### src/rtl/tree_grng_pkg.sv
// Shared constants and elaboration-time helpers for the tree Gaussian generator.
package tree_grng_pkg;

    localparam logic [63:0] XS_RESET = 64'h9E3779B97F4A7C15;
    localparam int XS_A = 13;
    localparam int XS_B = 7;
    localparam int XS_C = 17;

    // Selector width of stage s; the last stage is capped one lower so its table stays small.
    function automatic int n_sel(input int s, input int out_w, input int sel_max);
        int n;
        if (s == 0)
            n = 0;
        else if (s == out_w - 1) begin
            n = (out_w - 1 < sel_max - 1) ? out_w - 1 : sel_max - 1;
            if (n < 1) n = 1;
        end else
            n = (s < sel_max) ? s : sel_max;
        return n;
    endfunction

    // Bit 0 feeds stage 0; later stages take disjoint fields packed upward from bit 1.
    function automatic int bit_offset(input int s, input int out_w, input int sel_max);
        int off;
        off = 1;
        for (int k = 1; k < s; k++)
            off += 1 << (n_sel(k, out_w, sel_max) - 1);
        return off;
    endfunction

    function automatic logic [63:0] xs_step(input logic [63:0] x);
        logic [63:0] t;
        t = x ^ (x << XS_A);
        t = t ^ (t >> XS_B);
        t = t ^ (t << XS_C);
        return t;
    endfunction

endpackage

### src/rtl/tree_grng_stage.sv
// One decision stage: mirror-complement table built from P, indexed by the recent bits.
module tree_grng_stage #(
    parameter int N = 1
) (
    input  logic [2**(N-1)-1:0] p,
    input  logic [N-1:0]        sel,
    output logic                b
);

    localparam int HALF = 2**(N-1);

    logic [2*HALF-1:0] tbl;

    // Upper half mirrors the lower half inverted, keeping the tree symmetric.
    for (genvar i = 0; i < HALF; i++) begin : g_tbl
        assign tbl[i]            = p[i];
        assign tbl[2*HALF-1-i]   = ~p[i];
    end

    assign b = tbl[sel];

endmodule

### src/rtl/tree_grng_pipe.sv
// Pipelined tree GRNG: one output bit resolved per stage from a shared xorshift64 state.
module tree_grng_pipe
    import tree_grng_pkg::*;
#(
    parameter int OUT_W   = 8,
    parameter int SEL_MAX = 5
) (
    input  logic             clk,
    input  logic             rst_n,
    input  logic             en,
    input  logic             seed_load,
    input  logic [63:0]      seed,
    output logic             out_valid,
    input  logic             out_ready,
    output logic [OUT_W-1:0] out_data
);

    logic [63:0]                  x;
    logic [OUT_W-1:0]             vld_pipe;
    logic [OUT_W-1:0][OUT_W-1:0]  dat;
    logic [OUT_W-1:0][OUT_W-1:0]  dat_nxt;
    logic [OUT_W-1:0]             bnew;
    logic                         stall;

    if (bit_offset(OUT_W, OUT_W, SEL_MAX) > 64) begin : g_chk
        $error("tree_grng_pipe: stage fields need more than 64 state bits");
    end

    assign bnew[0] = x[0];

    for (genvar s = 1; s < OUT_W; s++) begin : g_stg
        localparam int N   = n_sel(s, OUT_W, SEL_MAX);
        localparam int OFF = bit_offset(s, OUT_W, SEL_MAX);
        tree_grng_stage #(.N(N)) u_stg (
            .p   (x[OFF +: 2**(N-1)]),
            .sel (dat[s-1][OUT_W-s +: N]),
            .b   (bnew[s])
        );
    end

    // Stage s holds bits b[OUT_W-1 : OUT_W-1-s]; lower bits stay zero until resolved.
    always_comb begin
        dat_nxt = '0;
        dat_nxt[0][OUT_W-1] = bnew[0];
        for (int s = 1; s < OUT_W; s++) begin
            dat_nxt[s] = dat[s-1];
            dat_nxt[s][OUT_W-1-s] = bnew[s];
        end
    end

    assign stall = out_valid && !out_ready;

    always_ff @(posedge clk or negedge rst_n) begin
        if (!rst_n) begin
            x        <= XS_RESET;
            vld_pipe <= '0;
            dat      <= '0;
        end else if (seed_load) begin
            x        <= (seed == 64'd0) ? XS_RESET : seed;
            vld_pipe <= '0;
        end else if (!stall) begin
            x        <= xs_step(x);
            vld_pipe <= {vld_pipe[OUT_W-2:0], en};
            dat      <= dat_nxt;
        end
    end

    assign out_valid = vld_pipe[OUT_W-1];
    // Offset binary to two's complement; forced to zero when nothing is presented.
    assign out_data  = out_valid ? {~dat[OUT_W-1][OUT_W-1], dat[OUT_W-1][OUT_W-2:0]} : '0;

endmodule

### config.mk
export PLATFORM = asap7
export DESIGN_NAME = tree_grng_pipe
export DESIGN_NICKNAME = d
export VERILOG_FILES = /design/src/rtl/tree_grng_pkg.sv /design/src/rtl/tree_grng_stage.sv /design/src/rtl/tree_grng_pipe.sv
export SDC_FILE = /design/constraint.sdc
export NUM_CORES = 1
export LEC_CHECK = 0
export BUFFER_PORTS_ARGS = -buffer_cell BUFx2_ASAP7_75t_R
export CAP_MARGIN = 0
export CORE_UTILIZATION = 38
export CORNER = BC
export CTS_CLUSTER_SIZE = 40
export DETAILED_ROUTE_END_ITERATION = 6
export PLACE_DENSITY = 0.63
export SLEW_MARGIN = 20
export SYNTH_ARGS = -nofsm -noshare
export SYNTH_HDL_FRONTEND = slang
export SYNTH_SLANG_ARGS = --single-unit
### constraint.sdc
# times in ps, capacitances in fF
create_clock -name clk -period 380 [get_ports clk]
set_input_delay 19 -clock clk [delete_from_list [all_inputs] [get_ports clk]]
set_output_delay 19 -clock clk [all_outputs]
set_load 1 [all_outputs]
==> results of run 1 <==
## critical path, delay by kind of cell, from the launching register on
family	cells	cell delay, ps
flip-flops	1	79
AND/OR/NAND/NOR	2	86
AO/OA/AOI/OAI	2	44
buffers and inverters	1	32
## metal layers
layer,up-vias,GRT usage [%],wire length (um)
M7,-,0,0
M6,0,0,0
M5,0,1.64,63
M4,67,1.80,303
M3,646,21.3,1670
M2,5369,24.3,1250
M1,3321,-,-
## logic make-up (layout without fill, tap and decap cells)
| logic type | after synthesis | in the layout |
|---|---|---|
| AO/OA/AOI/OAI | 238 | 238 |
| XOR/XNOR | 174 | 174 |
| AND/OR/NAND/NOR | 183 | 183 |
| buffers and inverters | 151 | 298 |
| other | 1 | 108 |
| flip-flops | 108 | 108 |
## power breakdown
| part | internal (uW) | leakage (uW) | switching, uW |
|---|---|---|---|
| Combinational | 2640 | 0.0662 | 1360 |
| Clock | 77.9 | 0.00140 | 176 |
| Sequential | 699 | 0.0129 | 393 |
| Total | 3420 | 0.0806 | 1930 |
## cells in the final DEF (no fill, tap or decap), types with 5 or more instances in the layout
master	count
AND2x2	9
OA21x2	43
NAND2x1	73
AOI21x1	27
OR5x1	5
AO221x1	6
OAI22x1	6
OA211x2	57
AND3x1	15
INVx1	83
OR3x1	39
OAI21x1	11
NOR2x1	16
AO222x2	13
OR4x1	16
BUFx2	187
DFFASRHQNx1	108
XOR2x2	33
BUFx4	9
AO32x1	15
AO21x1	44
BUFx3	8
XNOR2x2	141
TIEHIx1	108
## how the worst max path moves through the flow
stage,slack [ps],start,endpoint
4_1_cts,111,vld_pipe[7]$_DFFE_PN0P_,x[17]$_DFFE_PN1P_
5_1_grt,97,vld_pipe[7]$_DFFE_PN0P_,x[17]$_DFFE_PN1P_
3_3_place_gp,112,seed_load,dat[21]$_DFFE_PN0P_
6_report,104,vld_pipe[7]$_DFFE_PN0P_,x[17]$_DFFE_PN1P_
2_1_floorplan,184,seed[31],x[27]$_DFFE_PN1P_
3_5_place_dp,109,seed_load,x[17]$_DFFE_PN1P_
## stage by stage
step,std cells,total power (uW),hold WS (ps)
after floorplan,962,4640,-6.79
after global placement,1114,5020,34.2
after global routing,1241,5480,0.424
final,1241,5350,0.796
after CTS,1239,5320,0.0335
after detailed placement,1114,5040,34.4
## area by class of cell
cell class	count	share of cell area, %
clock buffer	9	0.644
clock inverter	7	1.13
inverter	83	2.54
multi-input combinational	595	50.5
sequential	108	28.7
tap	132	2.70
tie	108	3.31
timing repair buffer	199	10.5
## repair_timing
| action | in CTS | in global routing |
|---|---|---|
| gates resized for setup | 0 | 0 |
| hold buffers | 109 | 2 |
| endpoints found under the hold margin | 140 | 5 |
## flip-flops by register name, summed over array words and instances (netlist names)
signal    flops
dat          36
vld_pipe      8
x            64
==> flow_summary.json, run 1 <==
{
  "yosys.cell_types.count": 34,
  "htreeDepth": 3,
  "synthFlopType": "DFFASRHQNx1",
  "slew_headroom_pct": 32.9,
  "cts.path.max_buffers": 2,
  "hold_path_class": "in -> reg",
  "worstReg2RegEnd": "x[17]$_DFFE_PN1P_",
  "yosysMostFrequentCell": "XNOR2x2",
  "setup_violations": 0,
  "dieArea_um2": 396,
  "leakage_uw": 0.0806,
  "globalplace.congestion": 0.615,
  "port_buffers": 77,
  "synth_comb_area_leader": "XOR/XNOR gates",
  "cts.sinks": 108,
  "diodes": 0,
  "synth-compound-area-share_pct": 22.7,
  "drt-total-wl_mm": 3.29,
  "clock_latency_ps": 54,
  "ys_seq_area_share_pct": 33.6,
  "initial_core_util_pct": 38.2,
  "power_density_nw_per_um2": 37500,
  "hold_depth": 4,
  "drive_gt1_share_pct": 47.1,
  "yosys.area_share.xor_xnor_pct": 22.9,
  "timing.final.ws_setup_ps": 104,
  "arrival_ps": 315,
  "fin_util_pct": 44.8,
  "r2r-start": "vld_pipe[7]$_DFFE_PN0P_",
  "netlist.area_leader.share_pct": 33.6,
  "fmax_mhz": 3630,
  "drt_iter0_markers": 283,
  "final_hold_viol_count": 0,
  "rows": 66,
  "critPathSlowestCell": "DFFASRHQNx1",
  "ys_top_cells_by_area": "DFFASRHQNx1 34%, XNOR2x2 19%, OA211x2 5.5%",
  "netlist_area_um2": 122,
  "via_count": 9403,
  "grt_first_pass_wirelength_mm": 4.83,
  "routedWlPerCell_um": 2.65,
  "fillers": 1669,
  "hold_path_startpoint": "seed[16]",
  "design.core.area_um2": 319,
  "ant_nets": 0,
  "ir_worst_vdd_mv": 13.3,
  "synth_warnings": 1,
  "syn_area_per_cell_um2": 0.142,
  "num-nets-final": 1173,
  "cts_buffers": 9,
  "rr_worst_depth": 5,
  "clkTransAtPathRegs_ps": 27,
  "overflow": 0,
  "cts_tree": "done",
  "synth-simple-area-share_pct": 13.6,
  "multi_input_area_um2": 72.1,
  "max_cap_violations": 0,
  "drcViolationCount": 0,
  "synth_seq_cells": 108,
  "path_cells": "OR2x2 -> AND2x2 -> BUFx6f -> AO32x1 -> AOI21x1",
  "cts-root-buf": "BUFx4",
  "status": "complete, no violations",
  "via_per_inst": 7.58,
  "worst_pin_slew_ps": 215,
  "endpoint_kind": "register",
  "ios": 78,
  "post-place-ws_ps": 109,
  "postCtsSetupBuffers": 0,
  "dp_hpwl_mm": 2.48,
  "cp_max_fo": 30,
  "fin_tns_setup_ps": 0,
  "yosysTopAreaCell": "DFFASRHQNx1",
  "grt_pass1_vias": 8265,
  "regArea_um2": 40.9,
  "finalCritPeriodShare_pct": 72.5,
  "finClkSkew_ps": 4.96,
  "path_class": "reg -> reg",
  "grt_usage_pct": 10.1,
  "cp_slowest_stage_delay_ps": 79,
  "dpl-instance-area_um2": 132,
  "firstDrtPassIters": 4,
  "design_area_um2": 143,
  "synth_cells": 855,
  "slew_viol_final": 0,
  "setup.worst_path.start_class": "register",
  "synthArstFlopShare_pct": 100,
  "die_y_um": 19.9,
  "area_growth_pct": 17.2,
  "critical_path_required_ps": 420,
  "synthAdderAreaFrac_pct": 0,
  "worstHoldEndpoint": "x[16]$_DFFE_PN0P_",
  "synth.top_cells.by_count": "141 x XNOR2x2, 108 x DFFASRHQNx1, 83 x INVx1",
  "grt_max_degree": 67,
  "die_x_um": 19.9,
  "rsz0062_at_grt": "no",
  "period_minus_slack_ps": 276,
  "r2r_slack_ps": 104
}
Power figures use the tool's default switching activity.
==> run 2: changes to the inputs <==
clock period = 270 ps   (was 380 ps; I/O delays follow)
==> run 2 against run 1 <==
  * Maximum frequency is 23% higher
  * Power grew 41%
  * Largest cell class unchanged
  * Setup slack worse by 59 ps
  * Critical path depth increased by 2
  * Largest power group unchanged
  * Combinational power up 44%
  * Global-route usage up 0.16 points
  * Via count increased by 1.4%
  * Utilization up 0.85 points
  * Critical path type unchanged
  * Sequential power is 35% higher
  * Clock skew increased by 0.29 ps
  * First-iteration DRC count shrank 8.8%
  * Final area is 1.9% higher
==> flow_summary.json, run 2 (synthesis results as in run 1) <==
{
  "leakage_uw": 0.0827,
  "diodes": 0,
  "num-nets-final": 1214,
  "ir_worst_vdd_mv": 17.8,
  "fin_tns_setup_ps": 0,
  "dieArea_um2": 396,
  "finalCritPeriodShare_pct": 83.3,
  "fmax_mhz": 4450,
  "dp_hpwl_mm": 2.49,
  "via_per_inst": 7.44,
  "regMostFlops": "x",
  "grt_max_degree": 75,
  "path_class": "reg -> reg",
  "drcViolationCount": 0,
  "die_y_um": 19.9,
  "status": "complete, no violations",
  "initial_core_util_pct": 38.2,
  "drive_gt1_share_pct": 48.9,
  "cts.sinks": 108,
  "final_cell_mix": "218 x BUFx2, 141 x XNOR2x2, 108 x DFFASRHQNx1, 108 x TIEHIx1, 83 x INVx1",
  "setup_violations": 0,
  "finClkSkew_ps": 5.25,
  "htreeDepth": 3,
  "m2_length_mm": 1.22,
  "setup.worst_path.start_class": "register",
  "globalplace.congestion": 0.626,
  "crit_family": "XOR/XNOR gates",
  "cts_tree": "done",
  "port_buffers": 77,
  "die_x_um": 19.9,
  "area_growth_pct": 19.4,
  "worst_pin_slew_ps": 118,
  "period_minus_slack_ps": 225,
  "grt_first_pass_wirelength_mm": 4.88,
  "wl_m4_um": 339,
  "total_power_uw": 7550,
  "cts_buffers": 9,
  "design_area_um2": 145,
  "grt_usage_pct": 10.3,
  "slew_viol_final": 0,
  "top_regs": "x (64), dat (36), vld_pipe (8)",
  "post-place-ws_ps": 36.5,
  "via_count": 9530,
  "cts-root-buf": "BUFx4",
  "rsz0062_at_grt": "no",
  "rows": 66,
  "max_cap_violations": 0,
  "slew_headroom_pct": 63.2,
  "post_cts_resized": 0,
  "drt_iter0_markers": 258,
  "routedWlPerCell_um": 2.62,
  "hold_path_class": "in -> reg",
  "final_hold_viol_count": 0,
  "overflow": 0,
  "dr_wl_m3_mm": 1.72,
  "largest_reg_flops": 64,
  "cts.path.max_buffers": 2,
  "drt-total-wl_mm": 3.36,
  "fin_util_pct": 45.7,
  "fillers": 1665,
  "cp_max_fo": 5,
  "topRoutingLayerUsed": "M5",
  "cp_common_cell": "XNOR2x2",
  "critical_path_required_ps": 311,
  "power_density_nw_per_um2": 51900,
  "path_cells": "XOR2x2 -> XNOR2x2 -> XNOR2x2 -> AND2x2 -> XNOR2x2 -> OA22x2 -> BUFx2",
  "grt_pass1_vias": 8317,
  "firstDrtPassIters": 5,
  "critPathSlowestCell": "DFFASRHQNx1",
  "cp_slowest_stage_delay_ps": 63,
  "clock_latency_ps": 54,
  "endpoint_kind": "register",
  "clkTransAtPathRegs_ps": 27,
  "ant_nets": 0,
  "cp_num_buf_inv": 1,
  "dpl-instance-area_um2": 133,
  "final_common_cell": "BUFx2",
  "timing.final.ws_setup_ps": 45.2,
  "design.core.area_um2": 319,
  "ios": 78,
  "postCtsSetupBuffers": 0,
  "arrival_ps": 266
}
==> run 2: cell count changes in the layout (fill, tap and decap cells not counted), sizes merged <==
cell	delta
BUF	+41
CKINVDC	-2
INV	+1
==> run 2: stage by stage <==
stage / cells / hold WS (ps)
6_report: 1281 / 1.32
5_1_grt: 1281 / 0.0625
4_1_cts: 1277 / 0.320
3_5_place_dp: 1124 / 22.9
3_3_place_gp: 1124 / 23.0
2_1_floorplan: 962 / -12.3
==> run 2: layer usage <==
layer / up-vias / GRT usage, %
M7: - / 0
M1: 3402 / -
M3: 653 / 21.8
M6: 0 / 0
M5: 0 / 1.84
M4: 63 / 2.38
M2: 5412 / 23.8
==> run 2: worst paths after layout <==
kind,cells after the start,from,slack (ps),endpoint
setup / recovery,7,x[46]$_DFFE_PN1P_,45,x[63]$_DFFE_PN1P_
hold / removal,4,seed[31],1,x[31]$_DFFE_PN0P_
setup reg to reg,7,x[46]$_DFFE_PN1P_,45,x[63]$_DFFE_PN1P_
hold reg to reg,1,vld_pipe[1]$_DFFE_PN0P_,39,vld_pipe[2]$_DFFE_PN0P_
max in group asynchronous,5,rst_n,200,x[19]$_DFFE_PN1P_
min in group asynchronous,5,rst_n,8,x[47]$_DFFE_PN0P_
==> run 2: power by group <==
group | internal [uW] | switching, uW
registers | 982 | 489
logic | 3760 | 1980
clock network | 102 | 236
total | 4850 | 2700
==> run 2: worst register-to-register path, delay by kind of cell (launching register included) <==
family / cells / stage delay (ps)
DFF: 1 / 63
buffers and inverters: 1 / 13
xor gates and xnor gates: 4 / 106
and+or+nand+nor: 1 / 15
AOI/OAI and AO/OA: 1 / 16
==> run 2: layout make-up <==
cell class | instances | area [um^2] | share of cell area, %
clock inverter | 6 | 1.08 | 0.742
tap | 132 | 3.85 | 2.65
inverter | 83 | 3.63 | 2.50
timing repair buffer | 240 | 18.2 | 12.5
sequential | 108 | 40.9 | 28.2
multi-input combinational | 595 | 72.1 | 49.6
tie | 108 | 4.72 | 3.25
clock buffer | 9 | 0.919 | 0.632
==> run 2: timing repair <==
| action | in CTS | in global routing |
|---|---|---|
| hold buffers | 138 | 4 |
| hold endpoints to repair | 84 | 12 |
| setup endpoints to repair | 0 | 0 |
==> run 3: changes to the inputs <==
clock period = 236 ps   (was 270 ps; I/O delays follow)
==> run 3 against run 2 <==
  * Wire length is 1.5% higher
  * Cell count is 3.1% higher
  * Largest power group unchanged
  * Critical path depth stayed put
==> flow_summary.json, run 3 (synthesis results as in run 1) <==
{
  "ios": 78,
  "crit_family": "XOR/XNOR gates",
  "slew_viol_final": 0,
  "grt_pass1_vias": 8748,
  "cp_num_buf_inv": 1,
  "rsz0062_at_grt": "no",
  "setup.worst_path.start_class": "register",
  "finClkSkew_ps": 6.56,
  "drt-total-wl_mm": 3.41,
  "cts_buffers": 9,
  "multi_input_area_um2": 72.1,
  "htreeDepth": 3,
  "r2r_slack_ps": 15,
  "cts.sinks": 108,
  "port_buffers": 77,
  "critical_path_required_ps": 278,
  "via_per_inst": 7.39,
  "drive_gt1_share_pct": 50.6,
  "startpoint": "x[40]$_DFFE_PN1P_",
  "slew_headroom_pct": 68.4,
  "cts-root-buf": "BUFx4",
  "cts_tree": "done",
  "worst-path-stages": 7,
  "final_common_cell": "BUFx2",
  "arrival_ps": 263,
  "grt_usage_pct": 10.6,
  "leakage_uw": 0.0854,
  "ant_nets": 0,
  "firstDrtPassIters": 4,
  "endpoint_kind": "register",
  "initial_core_util_pct": 38.2,
  "post_cts_resized": 0,
  "die_y_um": 19.9,
  "cts.path.max_buffers": 2,
  "ir_worst_vdd_mv": 21.2,
  "drt_iter0_markers": 175,
  "hold_path_class": "in -> async",
  "largest_reg_flops": 64,
  "cp_common_cell": "XNOR2x2",
  "rows": 66,
  "design_area_um2": 149,
  "worstReg2RegEnd": "x[63]$_DFFE_PN1P_",
  "diodes": 0,
  "design.core.area_um2": 319,
  "final_hold_viol_count": 0,
  "cp_slowest_stage_delay_ps": 63,
  "r2r-start": "x[40]$_DFFE_PN1P_",
  "dpl-instance-area_um2": 136,
  "regMostFlops": "x",
  "grt_max_degree": 75,
  "rr_worst_depth": 7,
  "clock_latency_ps": 55,
  "die_x_um": 19.9,
  "grt_first_pass_wirelength_mm": 5.02,
  "num-nets-final": 1253,
  "dp_hpwl_mm": 2.59,
  "path_cells": "XNOR2x2 -> XNOR2x2 -> XNOR2x2 -> AND2x2 -> XNOR2x2 -> OA22x2 -> BUFx2",
  "cp_max_fo": 5,
  "clkTransAtPathRegs_ps": 25,
  "area_growth_pct": 22.0,
  "crit_path_end": "x[63]$_DFFE_PN1P_",
  "fin_tns_setup_ps": 0,
  "via_count": 9761,
  "routedWlPerCell_um": 2.58,
  "fmax_mhz": 4520,
  "worst_pin_slew_ps": 101,
  "path_class": "reg -> reg",
  "overflow": 0,
  "status": "complete, no violations",
  "final_cell_mix": "227 x BUFx2, 141 x XNOR2x2, 108 x DFFASRHQNx1, 108 x TIEHIx1, 83 x INVx1",
  "top_regs": "x (64), dat (36), vld_pipe (8)",
  "regArea_um2": 40.9,
  "critPathSlowestCell": "DFFASRHQNx1",
  "fillers": 1660,
  "power_density_nw_per_um2": 59800,
  "dieArea_um2": 396,
  "drcViolationCount": 0,
  "finalCritPeriodShare_pct": 93.8,
  "fin_util_pct": 46.6,
  "globalplace.congestion": 0.618,
  "period_minus_slack_ps": 221,
  "max_cap_violations": 0,
  "setup_violations": 0
}
==> run 3: how the worst min path moves through the flow <==
stage / start / to / cells after the start / slack (ps)
after floorplan: rst_n / x[0]$_DFFE_PN1P_ / 0 / -14
after global placement: rst_n / dat[36]$_DFFE_PN0P_ / 1 / 24
after detailed placement: rst_n / dat[36]$_DFFE_PN0P_ / 1 / 24
after CTS: seed[13] / x[13]$_DFFE_PN1P_ / 4 / 0.01
after global routing: seed[49] / x[49]$_DFFE_PN1P_ / 4 / 0.1
final: rst_n / dat[30]$_DFFE_PN0P_ / 4 / 1
==> run 3: cell type report <==
type	count	share of cell area [%]
multi-input cells	595	48.5
flip-flops and latches	108	27.6
repair buffers	279	14.4
tie cells	108	3.18
well taps	132	2.59
inverters	83	2.44
clock buffers	13	1.17
clock inverters	3	0.186
==> run 3: what timing repair did <==
item,CTS,global route
setup buffers,0,0
hold buffers,150,1
hold endpoints to repair,86,1
==> run 3: power by group <==
| group | leakage [uW] | total (uW) | switching [uW] | internal (uW) |
|---|---|---|---|---|
| registers | 0.0129 | 1570 | 446 | 1120 |
| clock network | 0.00166 | 447 | 250 | 196 |
| logic | 0.0708 | 6870 | 2430 | 4430 |
| total | 0.0854 | 8880 | 3130 | 5750 |
==> run 3: tightest hold or removal path, stage by stage <==
cell and delay, ps:
BUFx2 10, BUFx2 11, BUFx3 18, BUFx3 26
==> run 3: routing by layer <==
| metal | global-route usage, % | wire [um] | vias up |
|---|---|---|---|
| M4 | 1.94 | 310 | 60 |
| M5 | 1.78 | 71 | 2 |
| M2 | 24.6 | 1260 | 5568 |
| M1 | - | - | 3481 |
| M6 | 0 | 0 | 0 |
| M3 | 22.7 | 1770 | 650 |
| M7 | 0 | 0 | - |
==> run 3: through the flow <==
stage                     total power, uW  hold WS [ps]  std cells  setup slack (ps)
after global routing                 9090         0.101       1321              11.5
after detailed placement             8230          23.9       1154              12.7
final                                8880          1.23       1321              14.6
after CTS                            8830        0.0129       1320              14.4
after global placement               8210          23.7       1154              14.1
after floorplan                      7470         -14.0        962              40.7
